==> src/rtl/jtcop_obj_dma.sv <==
// Sprite-table DMA for the MXC-06 object path.
// A CPU trigger copies the whole object table from CPU sprite RAM into the
// back half of a double-buffered table RAM. The bank flip happens in vblank
// so the draw engine always reads a stable front bank.
// Interface semantics: there is no valid/ready handshake on this block.
// dma_trig is a fire-and-forget pulse that is latched until serviced,
// buf_we qualifies buf_addr/buf_din in the same cycle, and done is a
// one-cycle pulse in the cycle the new front bank becomes visible.
module jtcop_obj_dma #(
    parameter int AW = 10,
    parameter int DW = 16
) (
    input  logic          clk,
    input  logic          rst,
    input  logic          LVBL,
    input  logic          dma_trig,
    output logic [AW-1:0] ram_addr,
    input  logic [DW-1:0] ram_dout,
    output logic [AW:0]   buf_addr,
    output logic [DW-1:0] buf_din,
    output logic          buf_we,
    input  logic [AW-1:0] tbl_addr,
    output logic [AW:0]   tbl_rd_addr,
    output logic          busy,
    output logic          done,
    output logic [1:0]    dbg_state
);

    typedef enum logic [1:0] {
        IDLE     = 2'd0,
        COPY     = 2'd1,
        DRAIN    = 2'd2,
        FLIPWAIT = 2'd3
    } state_t;

    localparam logic [AW-1:0] LAST_WORD = '1;

    state_t        state_q, state_d;
    logic [AW-1:0] ram_addr_q, ram_addr_d;
    logic [AW:0]   buf_addr_q, buf_addr_d;
    logic          buf_we_q, buf_we_d;
    logic          disp_bank_q, disp_bank_d;
    logic          pend_q, pend_d;
    logic          done_q, done_d;
    logic          flip;

    // State and datapath registers; asynchronous reset discards any partial copy.
    always_ff @(posedge clk or posedge rst) begin
        if (rst) begin
            state_q     <= IDLE;
            ram_addr_q  <= '0;
            buf_addr_q  <= '0;
            buf_we_q    <= 1'b0;
            disp_bank_q <= 1'b0;
            pend_q      <= 1'b0;
            done_q      <= 1'b0;
        end else begin
            state_q     <= state_d;
            ram_addr_q  <= ram_addr_d;
            buf_addr_q  <= buf_addr_d;
            buf_we_q    <= buf_we_d;
            disp_bank_q <= disp_bank_d;
            pend_q      <= pend_d;
            done_q      <= done_d;
        end
    end

    // Next-state logic: trigger latching, word sequencing and the vblank-gated flip.
    always_comb begin
        state_d     = state_q;
        ram_addr_d  = ram_addr_q;
        buf_addr_d  = buf_addr_q;
        buf_we_d    = 1'b0;
        disp_bank_d = disp_bank_q;
        pend_d      = pend_q | dma_trig;
        done_d      = 1'b0;
        flip        = 1'b0;

        case (state_q)
            IDLE: begin
                // A trigger arriving this very cycle is serviced without an
                // extra cycle of latency; it is consumed together with pend.
                if ((pend_q || dma_trig) && !LVBL) begin
                    state_d    = COPY;
                    ram_addr_d = '0;
                    pend_d     = 1'b0;
                end
            end
            COPY: begin
                // The write trails the read by one cycle, matching the
                // one-cycle latency of the sprite RAM. The bank bit is
                // concatenated, never carried into from the word counter.
                buf_we_d   = 1'b1;
                buf_addr_d = {~disp_bank_q, ram_addr_q};
                if (ram_addr_q == LAST_WORD) begin
                    state_d = DRAIN;
                end else begin
                    ram_addr_d = ram_addr_q + 1'b1;
                end
            end
            DRAIN: begin
                if (!LVBL) begin
                    flip = 1'b1;
                end else begin
                    state_d = FLIPWAIT;
                end
            end
            FLIPWAIT: begin
                if (!LVBL) begin
                    flip = 1'b1;
                end
            end
            default: state_d = IDLE;
        endcase

        if (flip) begin
            disp_bank_d = ~disp_bank_q;
            done_d      = 1'b1;
            state_d     = IDLE;
        end
    end

    assign ram_addr    = ram_addr_q;
    assign buf_addr    = buf_addr_q;
    assign buf_we      = buf_we_q;
    // Data passes straight through from the sprite RAM; it is forced to zero
    // outside write cycles so the bus is quiet when idle or in reset.
    assign buf_din     = buf_we_q ? ram_dout : '0;
    assign tbl_rd_addr = {disp_bank_q, tbl_addr};
    assign busy        = (state_q != IDLE);
    assign done        = done_q;
    assign dbg_state   = state_q;

endmodule

==> config.mk <==
export PLATFORM = ihp-sg13g2
export DESIGN_NAME = jtcop_obj_dma
export DESIGN_NICKNAME = d
export VERILOG_FILES = /design/src/rtl/jtcop_obj_dma.sv
export SDC_FILE = /design/constraint.sdc
export NUM_CORES = 1
export LEC_CHECK = 0
export BUFFER_PORTS_ARGS = -buffer_cell sg13g2_buf_2
export CAP_MARGIN = 20
export CORE_MARGIN = 22
export CORE_UTILIZATION = 35
export CTS_CLUSTER_SIZE = 6
export DETAILED_ROUTE_END_ITERATION = 12
export PLACE_DENSITY = 0.76
export SETUP_SLACK_MARGIN = 0.2
export SYNTH_ARGS = -nofsm -noshare
export SYNTH_HDL_FRONTEND = slang
export SYNTH_SLANG_ARGS = --single-unit
export TNS_END_PERCENT = 30
==> constraint.sdc <==
create_clock -name clk -period 1 [get_ports clk]
set_clock_uncertainty 0.15 [all_clocks]
set_input_delay 0.25 -clock clk [delete_from_list [all_inputs] [get_ports clk]]
set_output_delay 0.25 -clock clk [all_outputs]
set_load 0.1 [all_outputs]
## After elaboration in Yosys (flattened, before gate mapping)

Cells that the tools add are included.
Widths: inputs -> output; s select.

| word-level totals | value |
|---|---|
| input port bits | 30 |
| register bits after elaboration | 27 |

| operators by class | value |
|---|---|
| bitwise gates (word level) | 2 |
| eq/ne operators | 9 |
| add/sub/neg operators | 1 |
| reductions and logical operators | 10 |
| mux-type cells | 15 |

Operators with widths:

| cell | count |
|---|---|
| $mux 10 | 2 |
| $pmux 10 s2 | 1 |
| $mux 16 | 1 |
| $add 10x1->10 const B | 1 |
| $eq 10x10->1 const B | 1 |
| $ne 3x3->1 const B | 3 |
| $mux 2 | 4 |
| $mux 1 | 6 |
| $pmux 2 s3 | 1 |
| $eq 2x2->1 const B | 2 |
| $ne 2x2->1 const B | 2 |
| $reduce_and 4->1 | 1 |
| $reduce_bool 2->1 | 2 |
| $reduce_bool 4->1 | 1 |
| $reduce_and 3->1 | 1 |
| $eq 2x1->1 const B | 1 |
| $logic_not 2->1 | 1 |
| $reduce_or 2->1 | 1 |
| $logic_and 1x1->1 | 1 |
| $logic_not 1->1 | 1 |
| $logic_or 1x1->1 | 1 |
| $not 1->1 | 1 |
| $or 1x1->1 | 1 |

## Longest topological paths before layout

Gate-level depths: netlist (run 1).

| depth | value |
|---|---|
| depth in word-level cells | 5 |
| depth in mapped cells | 5 |
| mapped depth without buffers | 5 |

## Worst setup path after synthesis (run 1)

Ideal clock, no wire load.

| timing | value |
|---|---|
| kind | reg-to-reg |
| start point | register state_q[0], in the netlist dbg_state[0] |
| end point | register ram_addr_q[2], in the netlist ram_addr[2] |
| stages on the path, launching flop included | 6 |
| path buffers | 1 |
| arrival time | 1.331 ns |
| slack | -0.605 ns |
| setup time | 0.124 ns |
| required time | 0.726 ns |
| cells stage by stage | dfrbpq_1 > or2_1 > nor3_2 > or3_1 > buf_4 > nand3_1 |

| on the way | value |
|---|---|
| longest elaborated chain between the ends | 3 |

RTL lines:

| element | RTL line | source |
|---|---|---|
| start, declared | 38 | `state_t state_q, state_d;` |
| start signal, assigned | 58 | `state_q <= state_d;` |
| $eq 2x1->1 / $logic_not 2->1 (equally long branches) | 79 | `case (state_q)` |
| $ne 2x2->1 (no line) / $reduce_bool 2->1 (equally long branches) | n/a |  |
| $reduce_and 3->1 (no line) | n/a |  |
| end signal, assigned | 59 | `ram_addr_q <= ram_addr_d;` |
| end, declared | 39 | `logic [AW-1:0] ram_addr_q, ram_addr_d;` |

Several ways; a longest one is shown, not always the timed one.
A chain may end at the register's enable or synchronous reset.

## Worst setup path in the final report (run 1)

| timing | value |
|---|---|
| start point | register buf_we_q, in the netlist buf_we |
| end point | output buf_din[12] |

| on the way | value |
|---|---|
| longest elaborated chain between the ends | 1 |

RTL lines:

| element | RTL line | source |
|---|---|---|
| start, declared | 41 | `logic buf_we_q, buf_we_d;` |
| start signal, assigned | 61 | `buf_we_q <= buf_we_d;` |
| $mux 16 | 128 | `assign buf_din = buf_we_q ? ram_dout : '0;` |
| end, declared | 20 | `output logic [DW-1:0] buf_din,` |

No other way between the ends.

==> results of run 1 <==
-- synthesized netlist by cell type (2+ instances only) --
| cell | instances | area (um^2) |
|---|---|---|
| and3_1 | 2 | 25.40 |
| buf_1 | 12 | 87.09 |
| dfrbpq_1 | 27 | 1323 |
| o21ai_1 | 17 | 154.2 |
| mux2_1 | 5 | 90.72 |
| or2_1 | 3 | 27.22 |
| buf_2 | 3 | 27.22 |
| nand4_1 | 5 | 54.43 |
| buf_4 | 2 | 29.03 |
| nand3b_1 | 2 | 25.40 |
| and2_1 | 17 | 154.2 |
| nand3_1 | 11 | 99.79 |
| nor2_1 | 8 | 58.06 |
| inv_1 | 7 | 38.10 |
| and4_1 | 2 | 29.03 |
| nand2_1 | 10 | 72.58 |
| a21oi_1 | 7 | 63.50 |
-- cell families (layout without fill, tap and decap cells) --
group	Yosys count	in the layout	synth area share, %
xor+xnor	1	1	0.5913
simple gates	65	65	24.76
flops	27	27	53.88
buf+inv	25	121	7.687
compound gates	25	25	9.387
mux	5	5	3.695
-- metrics by stage --
| step | utilization [%] | setup TNS, ns | hold slack (ns) |
|---|---|---|---|
| 2_1_floorplan | - | -7.424 | 0.1153 |
| 3_3_place_gp | 59.69 | -0.2277 | 0.1217 |
| 3_5_place_dp | 59.69 | -0.6783 | 0.1270 |
| 4_1_cts | 71.76 | -3.246 | 0.1180 |
| 5_1_grt | 75.70 | -5.270 | 0.1320 |
| 6_report | 75.70 | -3.548 | 0.1202 |
-- final timing paths --
check	from	end	slack (ns)	depth (start not counted)
max	buf_we	buf_din[12]	-0.16	3
min	LVBL	dbg_state[0]	0.12	3
max reg2reg	dbg_state[1]	ram_addr[2]	-0.13	6
min reg2reg	buf_addr[5]	buf_addr[5]	0.16	2
max in group asynchronous	rst	ram_addr[2]	0.23	3
min in group asynchronous	rst	dbg_state[1]	0.28	2
-- layer usage --
layer | part of all wire [%] | GRT usage, % | up-vias
Metal5 | 0 | 0 | -
Metal4 | 1.1 | 0 | 0
Metal3 | 44 | 9.434 | 20
Metal2 | 55 | 15.34 | 631
Metal1 | - | - | 702
-- power by group through the flow --
| stage | Sequential, W | Clock [W] | Combinational, W |
|---|---|---|---|
| finish | 0.00215 | 0.000451 | 0.00421 |
| global route | 0.00217 | 0.000507 | 0.00436 |
| CTS | 0.00211 | 0.000454 | 0.00401 |
| detailed placement | 0.00206 | 0 | 0.00322 |
| global placement | 0.00205 | 0 | 0.00318 |
| floorplan | 0.00308 | 0 | 0.00111 |
-- registers in the layout (all words and copies together) (netlist names) --
signal	flops
pend_q	1
disp_bank_q	1
buf_addr	11
buf_we	1
ram_addr	10
done	1
dbg_state	2
-- final cells by class --
cell class / instances / area (um^2)
Fill cell: 241 / 1611
Sequential cell: 27 / 1361
Inverter: 8 / 48.99
Clock buffer: 7 / 87.09
Clock inverter: 1 / 5.443
Timing Repair Buffer: 105 / 2508
Multi-Input combinational cell: 96 / 1009
-- what timing repair did --
item                       in CTS  in global routing
gates resized for setup        89                 24
setup buffers                   4                  2
hold buffers                    0                  0
setup endpoints to repair      68                 68
pin swaps                      17                  7
-- critical path: cells and delay by family (launching register included) --
| family | cells | cell delay (ns) |
|---|---|---|
| flops | 1 | 0.24 |
| buf+inv | 2 | 0.20 |
| simple gates | 1 | 0.12 |
==> flow_metrics.py, run 1 <==
metrics = {
    "layout": {
        "final_nets": 273,
        "area_growth_pct": 104.4,
        "layoutNonFillerInstCount": 244,
        "drive_gt1_share_pct": 59.84,
        "final_common_cell": "buf_16",
        "antenna_cells": 0,
        "finalInstanceArea_mm2": 0.005019,
        "final_cell_mix": "34 x buf_16, 29 x buf_2, 23 x buf_8",
    },
    "pwr": {
        "p_switching_w": 0.002639,
        "power_w": 0.006813,
        "vdd_drop_max_mv": 11.12,
        "combPwrFrac_pct": 61.8,
        "p_seq_share_pct": 31.5,
        "p_int_w": 0.004174,
        "p_per_area_mw_per_mm2": 1358,
        "clkPwrFrac_pct": 6.6,
        "sw_frac_of_total_pct": 38.73,
        "static-leakage-power_nw": 182.6,
    },
    "critical_path": {
        "critPathRequiredTime_ns": 0.60,
        "cp_max_fo": 4,
        "critPathSlowestCell": "dfrbpq_2",
        "cp_cell_sequence": "buf_2, and2_2, buf_16",
        "arrival_ns": 0.76,
        "worst_setup_path_end_kind": "output port",
        "crit_type": "reg2out",
        "critPathMaxStageDelay_ns": 0.24,
        "start_kind": "flop",
    },
    "global_routing": {
        "grt_max_degree": 9,
        "grt_antenna_before_repair": 0,
        "grt_pass1_vias": 1368,
        "grt_pass1_wl_um": 10390,
        "gr-usage-all-layers_pct": 6.010,
        "overflow": 0,
    },
    "drt": {
        "postRouteAntennaNets": 0,
        "dr.pass1.iters": 4,
        "wl_metal3_um": 3171,
        "wl_metal4_um": 79,
        "post_drt_wl_per_cell_um": 29.86,
        "vias": 1353,
        "viasPerCell": 5.545,
        "drtIter0Drc": 81,
        "drt-metal2-wl_um": 4034,
        "drc": 0,
        "wirelength_um": 7285,
    },
    "clock_network": {
        "clock_path_buffers": 2,
        "cts_buffers": 5,
        "cts_max_level": 2,
        "clk_pin_slew_worst_paths_ns": 0.05,
        "clk_latency_ns": 0.20,
        "cts_tree": "done",
        "cts_num_sinks": 27,
        "cts-root-buf": "buf_4",
    },
    "timing": {
        "relSlewSlack_pct": 91.26,
        "hold_viol": 0,
        "setup_slack_ns": -0.1637,
        "setup_viol": 33,
        "period_needed_ns": 1.164,
        "worst_slew_pin_slew_ns": 0.2191,
        "drv_fanout": 0,
        "clock.fmax_ghz": 0.8594,
        "finalCritPeriodShare_pct": 116.4,
        "maxSlewViolCount": 0,
        "rsz0062_at_grt": "yes",
    },
    "synthesis": {
        "syn_inst": 148,
        "ys_types": 25,
        "syn_nets": 178,
        "ys_seq_area_share_pct": 53.88,
        "ys_seq_elements": 27,
        "syn_area_mm2": 0.002455,
        "yosys_warnings": 1,
        "ys.flop_type": "dfrbpq_1",
        "syn_avg_cell_area_um2": 16.59,
    },
    "place": {
        "pre_cts_ws_ns": -0.08722,
        "dp.cells": 230,
        "dp_hpwl_um": 5416,
        "dpl_cell_area_mm2": 0.003957,
        "port_buffers": 62,
        "gp_congestion": 0.5639,
    },
    "floorplan": {
        "coreArea_mm2": 0.006630,
        "rows": 21,
        "n_tap_cell": 0,
        "pin_count": 83,
        "start_util_pct": 37.03,
        "die_x_um": 127.8,
        "design.die.area_mm2": 0.01632,
        "die_h_um": 127.8,
    },
    "run_status": {
        "outcome": "finished, violations left",
        "violations": "setup timing",
    },
    "min_path": {
        "min_path_type": "in2reg",
    },
    "flow_run": {
        "maxCapViolCount": 0,
    },
}
Power figures use the tool's default switching activity.
==> inputs of run 2 (changes only) <==
--- a/config.mk
+++ b/config.mk
@@ -5,8 +5,9 @@
 export SDC_FILE = /design/constraint.sdc
 export NUM_CORES = 1
 export LEC_CHECK = 0
-export BUFFER_PORTS_ARGS = -buffer_cell sg13g2_buf_2
+export BUFFER_PORTS_ARGS = -buffer_cell sg13g2_buf_4
 export CAP_MARGIN = 20
+export CORE_ASPECT_RATIO = 1.75
 export CORE_MARGIN = 22
 export CORE_UTILIZATION = 35
 export CTS_CLUSTER_SIZE = 6
==> flow_metrics.py, run 2 (synthesized netlist as in run 1, its figures left out) <==
metrics = {
    "timing": {
        "hold_viol": 0,
        "setup_viol": 34,
        "relSlewSlack_pct": 94.23,
        "period_needed_ns": 1.153,
        "drv_fanout": 0,
        "maxSlewViolCount": 0,
        "worst_slew_pin_slew_ns": 0.1447,
        "clock.fmax_ghz": 0.8670,
        "finalCritPeriodShare_pct": 115.3,
        "rsz0062_at_grt": "yes",
        "setup_slack_ns": -0.1534,
    },
    "layout": {
        "final_common_cell": "buf_8",
        "layoutNonFillerInstCount": 247,
        "largest_register_ffs": 11,
        "area_growth_pct": 96.67,
        "fillers": 286,
        "drive_gt1_share_pct": 58.70,
        "final_cell_mix": "36 x buf_8, 28 x buf_4, 21 x dfrbpq_2, 21 x buf_1, 20 x buf_16",
        "final_nets": 276,
        "fin_util_pct": 70.04,
        "antenna_cells": 0,
        "finalInstanceArea_mm2": 0.004828,
    },
    "clock_network": {
        "cts_tree": "done",
        "clk_latency_ns": 0.19,
        "cts_buffers": 5,
        "cts_max_level": 2,
        "cts-root-buf": "buf_4",
        "clock_path_buffers": 2,
        "cts_num_sinks": 27,
        "clk_pin_slew_worst_paths_ns": 0.05,
    },
    "flow_run": {
        "maxCapViolCount": 0,
    },
    "critical_path": {
        "worst_setup_path_end_kind": "output port",
        "start_kind": "flop",
        "crit_type": "reg2out",
        "cp_max_fo": 7,
        "arrival_ns": 0.75,
        "critPathRequiredTime_ns": 0.60,
    },
    "drt": {
        "drc": 0,
        "dr.pass1.iters": 4,
        "postRouteAntennaNets": 0,
        "vias": 1436,
        "drtIter0Drc": 53,
        "post_drt_wl_per_cell_um": 29.99,
        "wirelength_um": 7408,
        "viasPerCell": 5.814,
    },
    "floorplan": {
        "rows": 29,
        "coreArea_mm2": 0.006893,
        "die_h_um": 154.8,
        "design.die.area_mm2": 0.01661,
        "pin_count": 83,
        "n_tap_cell": 0,
        "die_x_um": 107.3,
        "start_util_pct": 35.61,
    },
    "global_routing": {
        "metal4_usage_pct": 0,
        "gr-usage-metal3_pct": 6.602,
        "grt_pass1_vias": 1335,
        "metal2_usage_pct": 17.27,
        "grt_pass1_wl_um": 9676,
        "gr-usage-all-layers_pct": 5.651,
        "grt_max_degree": 9,
        "grt_antenna_before_repair": 0,
        "grt.busiest_layer": "Metal2",
        "overflow": 0,
    },
    "pwr": {
        "p_per_area_mw_per_mm2": 1336,
        "static-leakage-power_nw": 202.2,
        "vdd_drop_max_mv": 10.53,
    },
    "min_path": {
        "min_path_type": "in2reg",
    },
    "place": {
        "dpl_cell_area_mm2": 0.003661,
        "dp.cells": 232,
        "pre_cts_ws_ns": -0.06569,
        "port_buffers": 62,
        "dp_hpwl_um": 5152,
        "gp_congestion": 0.5147,
    },
    "run_status": {
        "violations": "setup timing",
        "outcome": "finished, violations left",
    },
}
[run 2: changes by cell type in the layout (fill, tap and decap cells not counted), moves of 3 or more]
cell,previous run,this run
buf_4,8,28
buf_2,29,10
buf_8,23,36
buf_1,18,21
buf_16,34,20
[run 2: final timing paths]
kind / from / to / slack, ns / depth (start not counted)
min in group asynchronous: rst / buf_addr[2] / 0.23 / 3
worst min-delay path: LVBL / dbg_state[0] / 0.12 / 3
worst min register to register: buf_addr[5] / buf_addr[5] / 0.16 / 2
max in group asynchronous: rst / buf_addr[9] / 0.35 / 4
worst max register to register: ram_addr[5] / ram_addr[0] / -0.10 / 5
worst max-delay path: buf_we / buf_din[10] / -0.15 / 3
[run 2: routing by layer]
metal	share of wire [%]	routed length, um	vias up
Metal4	6.0	446	2
Metal3	34	2510	52
Metal2	60	4427	670
Metal5	0.32	24	-
Metal1	-	-	712
[run 2: critical path: stages, from the launching register on]
cell and delay [ns]:
dfrbpq_2 0.23, buf_8 0.10, and2_2 0.12, buf_16 0.10
[run 2: where the power goes]
part	total, W	internal [W]	switching (W)
clock	0.000446	0.000211	0.000235
sequential	0.00216	0.00193	0.000233
combinational	0.00385	0.00173	0.00212
[run 2: per-stage QoR]
stage	power, W	setup TNS, ns	hold slack (ns)
floorplan	0.004188	-7.424	0.1153
global placement	0.004900	-0.2937	0.1236
detailed placement	0.004923	-0.4493	0.1278
CTS	0.006191	-2.886	0.1166
global route	0.006659	-4.746	0.1274
finish	0.006451	-3.337	0.1226
[run 2: area by class of cell]
class	count	area, um^2	share of cell area (%)
clock buffers	7	87.09	1.804
clock inverters	1	5.443	0.1127
inverters	8	48.99	1.015
multi-input cells	96	1007	20.86
flip-flops and latches	27	1361	28.18
repair buffers	108	2319	48.03
[run 2: repair_timing]
action                                  4_1_cts  5_1_grt
pin swaps                                    10        9
gates resized for setup                      84       24
setup buffers                                 3        4
hold endpoints to repair                      0        0
hold buffers                                  0        0
endpoints found under the setup margin       67       68
